**config.mk**
```make
export PLATFORM = asap7
export DESIGN_NAME = uart_packet_parser
export DESIGN_NICKNAME = d
export VERILOG_FILES = /design/src/rtl/uart_pkg.sv /design/src/rtl/uart_pkt_buf.sv /design/src/rtl/uart_packet_parser.sv
export SDC_FILE = /design/constraint.sdc
export NUM_CORES = 1
export LEC_CHECK = 0
export ABC_AREA = 1
export BUFFER_PORTS_ARGS = -buffer_cell BUFx2_ASAP7_75t_R
export CAP_MARGIN = 20
export CORE_MARGIN = 1
export CORE_UTILIZATION = 47
export CORNER = WC
export CTS_CLUSTER_DIAMETER = 50
export DETAILED_ROUTE_END_ITERATION = 16
export GPL_TIMING_DRIVEN = 0
export PLACE_DENSITY = 0.67
export SETUP_SLACK_MARGIN = 30.0
export SYNTH_ARGS = -nofsm -noshare
export SYNTH_HDL_FRONTEND = slang
export SYNTH_SLANG_ARGS = --single-unit
```
**constraint.sdc**
```tcl
# times in ps, capacitances in fF
create_clock -name clk -period 920 [get_ports clk]
set_clock_uncertainty 5 [all_clocks]
set_input_delay 46 -clock clk [delete_from_list [all_inputs] [get_ports clk]]
set_output_delay 46 -clock clk [all_outputs]
set_load 2 [all_outputs]
```
**src/rtl/uart_pkg.sv**
```systemverilog
`default_nettype none
// ============================================================================
// Module      : uart_pkg
// Description : Shared UART framing constants and frame-parser state encoding.
// Revision    : 1.0 - initial release
// ============================================================================
package uart_pkg;

    localparam logic [7:0] C_SOF_BYTE = 8'hA5;

    typedef enum logic [2:0] {
        ST_IDLE    = 3'd0,
        ST_LEN     = 3'd1,
        ST_PAYLOAD = 3'd2,
        ST_CHK     = 3'd3,
        ST_DRAIN   = 3'd4
    } frame_state_t;

endpackage
`default_nettype wire

```
**src/rtl/uart_pkt_buf.sv**
```systemverilog
`default_nettype none
// ============================================================================
// Module      : uart_pkt_buf
// Description : DEPTH x 8 payload register file, one write port, one
//               registered read port (read data register is reset).
// Revision    : 1.0 - initial release
// ============================================================================
module uart_pkt_buf #(
    parameter int DEPTH = 16,
    parameter int AW    = (DEPTH > 1) ? $clog2(DEPTH) : 1
) (
    input  logic          clk,
    input  logic          rst,
    input  logic          wr_en,
    input  logic [AW-1:0] wr_addr,
    input  logic [7:0]    wr_data,
    input  logic          rd_en,
    input  logic [AW-1:0] rd_addr,
    output logic [7:0]    rd_data
);

    logic [7:0] r_mem [DEPTH];

    always_ff @(posedge clk) begin
        if (wr_en) begin
            r_mem[wr_addr] <= wr_data;
        end
    end

    always_ff @(posedge clk) begin
        if (rst) begin
            rd_data <= 8'h00;
        end else if (rd_en) begin
            rd_data <= r_mem[rd_addr];
        end
    end

endmodule
`default_nettype wire

```
**src/rtl/uart_packet_parser.sv**
```systemverilog
`default_nettype none
// ============================================================================
// Module      : uart_packet_parser
// Description : Pops RX FIFO bytes, parses SOF/LEN/payload/CHK frames and
//               releases checksum-verified payloads on a valid/ready stream.
// Revision    : 1.0 - initial release
// ============================================================================
module uart_packet_parser
    import uart_pkg::*;
#(
    parameter logic [7:0] SOF_BYTE       = C_SOF_BYTE,
    parameter int         MAX_LEN        = 16,
    parameter int         TIMEOUT_CYCLES = 200000
) (
    input  logic       clk,
    input  logic       reset,
    input  logic       fifo_empty,
    input  logic [7:0] fifo_data,
    output logic       fifo_rd,
    output logic [7:0] out_data,
    output logic       out_valid,
    input  logic       out_ready,
    output logic       out_last,
    output logic       frame_ok,
    output logic       err_len,
    output logic       err_chk,
    output logic       err_timeout
);

    localparam int LW = $clog2(MAX_LEN + 1);
    localparam int AW = (MAX_LEN > 1) ? $clog2(MAX_LEN) : 1;
    localparam int GW = (TIMEOUT_CYCLES > 1) ? $clog2(TIMEOUT_CYCLES) : 1;
    localparam logic [8:0]    C_MAX_LEN9 = 9'(MAX_LEN);
    localparam logic [GW-1:0] C_GAP_MAX  = GW'(TIMEOUT_CYCLES - 1);

    frame_state_t  r_state;
    logic [LW-1:0] r_len;
    logic [LW-1:0] r_idx;
    logic [LW-1:0] r_rd_idx;
    logic [7:0]    r_chk;
    logic [GW-1:0] r_gap;
    logic          r_out_valid;
    logic          r_out_last;
    logic          r_frame_ok;
    logic          r_err_len;
    logic          r_err_chk;
    logic          r_err_timeout;

    logic          w_in_frame;
    logic          w_timeout;
    logic          w_len_bad;
    logic [LW-1:0] w_idx_nxt;
    logic [LW-1:0] w_rd_nxt;
    logic          w_buf_wr_en;
    logic          w_buf_rd_en;
    logic [AW-1:0] w_buf_rd_addr;
    logic [7:0]    w_buf_rd_data;

    // Reset gating keeps the FIFO untouched while the parser is held in reset.
    assign fifo_rd    = !reset && !fifo_empty && (r_state != ST_DRAIN);
    assign w_in_frame = (r_state == ST_LEN) || (r_state == ST_PAYLOAD) || (r_state == ST_CHK);
    assign w_timeout  = w_in_frame && !fifo_rd && (r_gap == C_GAP_MAX);
    assign w_len_bad  = (fifo_data == 8'h00) || ({1'b0, fifo_data} > C_MAX_LEN9);
    assign w_idx_nxt  = r_idx + LW'(1);
    assign w_rd_nxt   = r_rd_idx + LW'(1);
    assign w_buf_wr_en = fifo_rd && (r_state == ST_PAYLOAD);

    // Read address runs one entry ahead so out_data is ready with out_valid.
    always_comb begin
        w_buf_rd_en   = 1'b0;
        w_buf_rd_addr = '0;
        if ((r_state == ST_CHK) && fifo_rd && (fifo_data == r_chk)) begin
            w_buf_rd_en = 1'b1;
        end else if ((r_state == ST_DRAIN) && r_out_valid && out_ready && !r_out_last) begin
            w_buf_rd_en   = 1'b1;
            w_buf_rd_addr = w_rd_nxt[AW-1:0];
        end
    end

    uart_pkt_buf #(
        .DEPTH (MAX_LEN),
        .AW    (AW)
    ) u_buf (
        .clk     (clk),
        .rst     (reset),
        .wr_en   (w_buf_wr_en),
        .wr_addr (r_idx[AW-1:0]),
        .wr_data (fifo_data),
        .rd_en   (w_buf_rd_en),
        .rd_addr (w_buf_rd_addr),
        .rd_data (w_buf_rd_data)
    );

    always_ff @(posedge clk) begin
        if (reset) begin
            r_state       <= ST_IDLE;
            r_len         <= '0;
            r_idx         <= '0;
            r_rd_idx      <= '0;
            r_chk         <= 8'h00;
            r_gap         <= '0;
            r_out_valid   <= 1'b0;
            r_out_last    <= 1'b0;
            r_frame_ok    <= 1'b0;
            r_err_len     <= 1'b0;
            r_err_chk     <= 1'b0;
            r_err_timeout <= 1'b0;
        end else begin
            r_frame_ok    <= 1'b0;
            r_err_len     <= 1'b0;
            r_err_chk     <= 1'b0;
            r_err_timeout <= 1'b0;

            if (w_in_frame && !fifo_rd && (r_gap != C_GAP_MAX)) begin
                r_gap <= r_gap + GW'(1);
            end else begin
                r_gap <= '0;
            end

            if (w_timeout) begin
                r_err_timeout <= 1'b1;
                r_state       <= ST_IDLE;
            end else begin
                case (r_state)
                    ST_IDLE: begin
                        if (fifo_rd && (fifo_data == SOF_BYTE)) begin
                            r_state <= ST_LEN;
                        end
                    end
                    ST_LEN: begin
                        if (fifo_rd) begin
                            if (w_len_bad) begin
                                r_err_len <= 1'b1;
                                r_state   <= ST_IDLE;
                            end else begin
                                r_len   <= fifo_data[LW-1:0];
                                r_chk   <= fifo_data;
                                r_idx   <= '0;
                                r_state <= ST_PAYLOAD;
                            end
                        end
                    end
                    ST_PAYLOAD: begin
                        if (fifo_rd) begin
                            r_chk <= r_chk ^ fifo_data;
                            r_idx <= w_idx_nxt;
                            if (w_idx_nxt == r_len) begin
                                r_state <= ST_CHK;
                            end
                        end
                    end
                    ST_CHK: begin
                        if (fifo_rd) begin
                            if (fifo_data == r_chk) begin
                                r_frame_ok  <= 1'b1;
                                r_rd_idx    <= '0;
                                r_out_valid <= 1'b1;
                                r_out_last  <= (r_len == LW'(1));
                                r_state     <= ST_DRAIN;
                            end else begin
                                r_err_chk <= 1'b1;
                                r_state   <= ST_IDLE;
                            end
                        end
                    end
                    ST_DRAIN: begin
                        if (r_out_valid && out_ready) begin
                            if (r_out_last) begin
                                r_out_valid <= 1'b0;
                                r_out_last  <= 1'b0;
                                r_state     <= ST_IDLE;
                            end else begin
                                r_rd_idx   <= w_rd_nxt;
                                r_out_last <= (w_rd_nxt == (r_len - LW'(1)));
                            end
                        end
                    end
                    default: begin
                        r_state <= ST_IDLE;
                    end
                endcase
            end
        end
    end

    assign out_data    = w_buf_rd_data;
    assign out_valid   = r_out_valid;
    assign out_last    = r_out_last;
    assign frame_ok    = r_frame_ok;
    assign err_len     = r_err_len;
    assign err_chk     = r_err_chk;
    assign err_timeout = r_err_timeout;

endmodule
`default_nettype wire

```
==> results of run 1 <==
-- power breakdown --
part / internal [W] / switching [W]
registers: 0.000210 / 0.0000107
logic: 0.0000366 / 0.0000481
clock network: 0.0000930 / 0.0000705
-- cells by family after synthesis --
logic type,share of synthesized area [%]
compound gates,25.62
xor+xnor,3.379
buf+inv,7.630
flops,36.86
simple gates,26.51
-- flip-flops by register name, summed over array words and instances, names as in the netlist --
name	cells
frame_ok	1
r_idx	5
r_gap	18
r_len	5
u_buf.r_mem	128
out_valid	1
out_last	1
err_len	1
r_rd_idx	5
r_chk	8
err_timeout	1
err_chk	1
r_state	3
u_buf.rd_data	8
-- worst max path at each step --
stage / from / endpoint / slack (ps) / depth (start not counted)
4_1_cts: r_state[1] / u_buf.rd_data[1] / 320 / 10
3_5_place_dp: r_state[1] / u_buf.rd_data[2] / 331 / 10
2_1_floorplan: r_state[1] / u_buf.r_mem[3][6] / 407 / 11
3_3_place_gp: r_state[1] / u_buf.rd_data[2] / 333 / 10
5_1_grt: r_state[1] / u_buf.rd_data[1] / 295 / 10
6_report: r_state[1] / u_buf.rd_data[1] / 313 / 10
-- area by class of cell --
class                           instances  share of cell area [%]
Clock buffer                           27                   3.236
Sequential cell                       186                   33.91
Timing Repair Buffer                   43                   1.960
Clock inverter                          5                  0.4376
Tap cell                              130                   2.370
Multi-Input combinational cell        800                   51.07
Buffer                                 79                   4.175
Inverter                              101                   2.844
-- cell usage in the layout (no fill, tap or decap), drive strengths merged --
master	n
OA21	18
NAND2	118
CKINVDC	1
BUF	149
OR4	17
AND4	6
AND3	29
OR3	14
AO21	116
AOI211	1
XOR2	28
NOR2	190
NOR3	4
AOI21	117
XNOR2	3
OAI21	102
NAND3	19
DFFHQN	186
INV	105
AND2	17
OR5	1
-- routing by layer --
layer	GRT usage (%)	up-vias
M5	1.722	2
M7	0	-
M4	2.932	45
M3	21.43	433
M1	-	3923
M6	0	0
M2	24.94	5598
-- worst max-delay path: cells and delay by family (launching register included) --
family | cells | cell delay [ps]
buf+inv | 2 | 147
flops | 1 | 116
compound gates | 4 | 105
simple gates | 4 | 209
-- metrics by stage --
stage | setup slack, ps | instance area [µm²] | util (%)
final | 313.0 | 159.9 | 51.61
after global routing | 294.7 | 159.9 | 51.61
after CTS | 320.0 | 159.9 | 51.61
after detailed placement | 331.4 | 152.3 | 49.15
after global placement | 332.9 | 152.3 | 49.15
after floorplan | 406.7 | 147.1 | -
==> results, run 1 <==
- The run finished with clean final reports.
- The placeable core area is 309.9 µm².
- The number of different library cells used by synthesis comes to 32.
- The reported leakage power is 2125 nW.
- CTS saw 186 sinks.
- The slew of the pin with the lowest slew margin is 204.3 ps.
- The share of Yosys cell area claimed by the top area cell type is 36.86%.
- Data on the critical path arrives at its endpoint at 721 ps.
- The M4 routed wirelength is 270 µm.
- The wire-length estimate of the detail-placed layout is 2401 µm.
- In the post-synthesis netlist, the biggest area contributors are DFFHQNx1_ASAP7_75t_R, NOR2x1_ASAP7_75t_R, AOI21x1_ASAP7_75t_R.
- The number of H-tree levels is 4.
- The number of hold-repair buffers added at the cts stage is 24.
- The power per cell area is 2946 nW/µm².
- The number of cells on the worst reg-to-reg path is 10.
- The weighted congestion reported at the end of routability-driven placement is 0.6012.
- The die span in y is 19.69 µm.
- The hold path endpoint is u_buf.r_mem[4][6].
- The first global-routing pass estimated 4985 µm of wire.
- The stage delay of the slowest cell on the critical path is 116 ps.
- Once detail routing completed, the nets flagged for antenna violations numbered 0.
- In this run the post-CTS setup repair buffer count came out at 0.
- Global routing consumed, over all layers together, 10.53% of the routing resources.
- In the final routing, the length of wire on M2 measures 1349 µm.
- The worst relative slew slack is 36.14%.
- Sequential elements use 36.86% of the synthesized area.
- The detail-routed net length per standard cell is 2.406 µm.
- After clock tree synthesis, the clock-pin slew on the worst setup and hold paths is 29 ps.
- The shortest period the worst path allows is 607.0 ps.
- Gates resized during post-CTS repair numbered 0.
- In the routed layout, each cell is associated on average with a via count of 7.295.
- The number of DRC violations after detailed routing is 0.
- Hold is met by 12.03 ps.
- Synthesis produced a netlist with a net count of 1,178.
- The category of the most critical setup path is flop to flop.
- The multi-input combinational cell area is 81.68 µm².
- The biggest area contributor in the post-synthesis netlist is DFFHQNx1_ASAP7_75t_R.
- After the last flow step, the layout net total stands at 1,240.
- The number of hold violations in the final report is 0.
- The type of the worst min-delay path is input pin to flop.
- The proportion of layout cells with a drive suffix above 1 is 19.10%.
- The total CTS buffers is 17.
- The repair_antennas step left the layout with diodes totalling 0.
- The critical path capture point type is a flop.
- The overall die area is 387.8 µm².
- By count the netlist is led by DFFHQNx1_ASAP7_75t_R, NOR2x1_ASAP7_75t_R, AOI21x1_ASAP7_75t_R.
- Clock latency on the worst-skew pair, taken at its later pin, is 131 ps.
- The most used flip-flop cell after synthesis is DFFHQNx1_ASAP7_75t_R.
- After floorplanning, the core was divided into 65 placement rows.
- For this run, the number of Yosys warnings is 1.
- Setup violations remaining at the end of the flow were counted as 0.
- Along the worst path, the maximum fanout reaches 10.
- The largest voltage drop on the vdd net is 1496 µV.
- The number of pins exceeding their max-slew limit in the final report came to 0.
- The signal on the critical path passes through NAND2x2, NOR3x1, NAND3x1, BUFx3, BUFx2, NOR2x1, AOI21x1, AOI21x1, AOI21x1, AOI21x1.
- The number of top-level design ports is 27.
- The area taken by flip-flops and latches is 54.24 µm².
- The first routing iteration left 127 violations.
- The number of iterations in the first detailed-routing pass is 4.
- The number of inserted filler cells in the final layout is 1,611.
- The final cell count without fillers is 1,371.
- For flop-to-flop paths, the worst setup slack is 313 ps.
- The overall routed net length is 3298 µm.
- The CTS tree is built.
- The startpoint identified for the worst hold timing path is fifo_data[6].
- The root buffer cell is BUFx4_ASAP7_75t_R.
- The count of buffers added on input and output ports is 19.
- The area growth from synthesis to layout is 8.700%.
- The number of placed instances, taps included is 1,315.
- For this run, asynchronously set or reset flops after synthesis account for 0%.
- The slowest cell on the critical path is DFFHQNx1_ASAP7_75t_R.
- The via count of the first global-routing pass is 9,017.
- The initial cell density of the core is 47.48%.
- The longest clock path from root to sink contains 2 buffers.
- Among the stages of the critical path, the cell type that occurs most often is AOI21x1_ASAP7_75t_R.
- The flop and latch count out of synthesis is 186.
- For the final routed database, the setup TNS stands at 0 ps.
- The remaining global-route overflow is 0.
- Derived from the worst setup path, the maximum achievable clock frequency is 1.648 GHz.
- Setup repair after global routing left no endpoint under its margin.
- The via count is 10,000.
- The worst setup path is launched from a flop.
- The wire length on M3 is 1625 µm.
- The largest net degree at the start of global routing is 17.
- Max-cap violations in this run came to 0.
- The startpoint identified for the worst register-to-register timing path is r_state[1].
- In this run the horizontal extent of the chip is 19.69 µm.
- Dividing the synthesized area by the synthesized cell count gives 0.1262 µm².
- The post-synthesis instance area is 147.1 µm².
- The total power consumption of the routed design is 0.0004711 W.
- In this run the critical register-to-register path is captured at u_buf.rd_data[1].
- The most common cell in the synthesized netlist is DFFHQNx1_ASAP7_75t_R.
- In the synthesized netlist, the number of instances is 1,166.
- The final worst-path cycle share is 65.98%.
- For the worst setup path, the data required time is 1034 ps.
- The number of cells on the worst hold path is 4.
(Power assumes the default switching activity.)
==> run 2: changes to the inputs <==
==> constraint.sdc (replaced) <==
# times in ps, capacitances in fF
create_clock -name clk -period 570 [get_ports clk]
set_clock_uncertainty 5 [all_clocks]
set_input_delay 28.5 -clock clk [delete_from_list [all_inputs] [get_ports clk]]
set_output_delay 28.5 -clock clk [all_outputs]
set_load 2 [all_outputs]
==> results, run 2 (synthesis results as in run 1) <==
- The flow ran to the end, and the final reports show no timing, DRC or antenna violations.
- The total CTS buffers came to 17 (unchanged).
- The overall die area was 387.8 µm² (unchanged).
- The remaining global-route overflow came to 0 (unchanged).
- The end of the worst register-to-register path is u_buf.r_mem[5][6].
- The slew of the pin with the lowest slew margin is 155.1 ps (-49.28 ps).
- The area taken by flip-flops and latches is 54.24 µm² (unchanged).
- The number of input and output port buffers inserted is 19 (unchanged).
- The overall track demand over capacity in global routing is 10.69% (+0.16 points).
- The DRC marker count from the first detailed-route iteration was 175 (+38%).
- The overall routed net length is 3358 µm (+1.8%).
- The largest registers in the layout are u_buf.r_mem: 128 flops, r_gap: 18 flops.
- The die span in y is 19.69 µm (unchanged).
- The initial cell density of the core is 47.48% (unchanged).
- The number of inserted filler cells in the final layout was 1,622 (+0.68%).
- The final count of negative-setup-slack endpoints is 0 (unchanged).
- The root buffer cell is BUFx4_ASAP7_75t_R.
- The first-pass GRT wire length came to 5049 µm (+1.3%).
- The placeable core area came to 309.9 µm² (unchanged).
- The via count of the first global-routing pass is 9,069 (+0.58%).
- The CTS tree is built.
- The register with the most flip-flops is u_buf.r_mem.
- Leaving out fill and tap cells, the most frequent cell in the layout is DFFHQNx1_ASAP7_75t_R.
- The worst relative slew slack is 51.54% (+15 points).
- The type of the worst min-delay path is input pin to flop.
- The number of nets in the layout is 1,259 (+1.5%).
- The multi-input combinational cell area is 82.17 µm² (+0.61%).
- The number of placed instances, taps included came to 1,315 (unchanged).
- The number of cells on the worst hold path is 4 (unchanged).
- The number of cells on the worst reg-to-reg path is 10 (unchanged).
- The number of flip-flops in the largest register came to 128 (unchanged).
- The number of top-level design ports came to 27 (unchanged).
- The number of iterations in the first detailed-routing pass is 4 (unchanged).
- The number of DRC violations after detailed routing came to 0 (unchanged).
- The clock transition time at the flip-flop clock pins of the worst setup and hold paths is 26 ps (-3 ps).
- The reported leakage power came to 2195 nW (+3.3%).
- The setup slack of the worst register-to-register path is 42 ps (-271 ps).
- The biggest fanout along the worst timing path came to 10 (unchanged).
- The proportion of layout cells with a drive suffix above 1 is 20.63% (+1.5 points).
- The area added between synthesis and finish is 10.35%.
- The detail-routed net length per standard cell is 2.416 µm (+0.43%).
- The worst setup path is launched from a flop.
- The total power consumption of the routed design came to 0.0007668 W (+63%).
- The library cells used most frequently in the layout, excluding fill and tap cells, are DFFHQNx1_ASAP7_75t_R, NOR2x1_ASAP7_75t_R, AOI21x1_ASAP7_75t_R.
- The worst setup path is of the flop to flop kind.
- The final hold slack is 4.302 ps (-7.725 ps).
- The number of hold violations in the final report is 0 (unchanged).
- The number of H-tree levels is 4 (unchanged).
- The utilization of the core after routing was 52.40% (+0.79 points).
- The required arrival time at the worst endpoint is 668 ps (-366 ps).
- The power per cell area is 4722 nW/µm² (+60%).
- Setup repair after global routing could not meet its margin everywhere.
- The reported max-cap violation count was 0 (unchanged).
- The number of buffers on the longest clock path is 2 (unchanged).
- The shortest period the worst path allows is 528.4 ps (-78.57 ps).
- The startpoint identified for the worst hold timing path is fifo_data[7].
- The final worst-path cycle share was 92.70% (+27 points).
- The via count is 10,110 (+1.1%).
- The number of pins exceeding their max-slew limit in the final report is 0 (unchanged).
- The row count came to 65 (unchanged).
- The final HPWL from detailed placement was 2401 µm (unchanged).
- The largest voltage drop on the vdd net is 2417 µV (+62%).
- The weighted congestion reported at the end of routability-driven placement came to 0.6012 (unchanged).
- The worst setup path is captured at a flop.
- The largest net degree at the start of global routing came to 17 (unchanged).
- The die boundary width came to 19.69 µm (unchanged).
- The final worst setup slack is 41.59 ps (-271.4 ps).
- The total clock sinks is 186 (unchanged).
- The maximum clock rate is 1.892 GHz (+15%).
- The number of nets with antenna violations after routing came to 0 (unchanged).
- The data arrival time at the worst-slack endpoint is 626 ps (-95 ps).
- The detailed-route vias per instance came to 7.275 (-0.27%).
- The number of diodes added for antenna fixing is 0 (unchanged).
- The worst slack at placement was -18.65 ps (-350.0 ps).
- The path with the worst hold slack has its endpoint at r_chk[7].
- In this run the critical register-to-register path is launched from r_state[1].
- The clock latency on the worst-skew pair is 132 ps (about the same).
- The final cell count without fillers was 1,390 (+1.4%).
[run 2: changes by cell type in the layout (fill, tap and decap cells not counted), sizes merged]
cell and delta:
BUF +19
[run 2: routing by layer]
metal	share of wire (%)	GRT usage, %	vias to the layer above	wire length [µm]
M7	0	0	-	0
M6	0	0	0	0
M5	1.5	1.743	0	52
M4	8.7	2.902	45	292
M3	50	21.89	484	1664
M2	40	25.26	5624	1348
M1	-	-	3959	-
[run 2: what timing repair did]
action | CTS | global route
endpoints found under the hold margin | 63 | 1
setup buffers | 9 | 6
cloned | 0 | 0
hold buffers | 27 | 1
pin swaps | 5 | 5
endpoints found under the setup margin | 121 | 94
gates resized for setup | 10 | 14
[run 2: how the worst max path moves through the flow]
stage	start	endpoint	slack, ps	cells after the start
after detailed placement	r_state[1]	u_buf.rd_data[2]	-19	10
final	r_state[1]	u_buf.r_mem[5][6]	42	10
after floorplan	r_state[1]	u_buf.r_mem[3][6]	57	11
after global routing	r_rd_idx[0]	u_buf.rd_data[6]	27	9
after global placement	r_state[1]	u_buf.rd_data[2]	-17	10
after CTS	r_state[1]	u_buf.rd_data[6]	30	9
[run 2: final cells by class]
class,instances,area share (%)
multi-input combinational,800,50.61
sequential,186,33.40
tap,130,2.335
clock inverter,5,0.4310
timing repair buffer,62,2.882
buffer,79,4.346
inverter,101,2.810
clock buffer,27,3.188
[run 2: critical path, cell delays in order, from the launching register on]
cell and delay, ps:
DFFHQNx1_ASAP7_75t_R 108, NAND2x2_ASAP7_75t_R 48, NOR2x2_ASAP7_75t_R 25, OR3x2_ASAP7_75t_R 65
NOR2x2_ASAP7_75t_R 38, NAND2x2_ASAP7_75t_R 24, BUFx6f_ASAP7_75t_R 38, OR3x1_ASAP7_75t_R 52
BUFx6f_ASAP7_75t_R 39, BUFx12f_ASAP7_75t_R 34, OAI21x1_ASAP7_75t_R 18
[run 2: report_power, final]
part           internal (W)  switching, W  total [W]
clock network      0.000150      0.000114   0.000264
registers          0.000339     0.0000166   0.000356
logic             0.0000633     0.0000815   0.000146
[run 2: through the flow]
stage	instance area (µm²)	setup TNS [ps]
4_1_cts	161.4	0
3_5_place_dp	152.3	-118.5
2_1_floorplan	147.1	0
5_1_grt	162.4	0
3_3_place_gp	152.3	-105.8
6_report	162.4	0
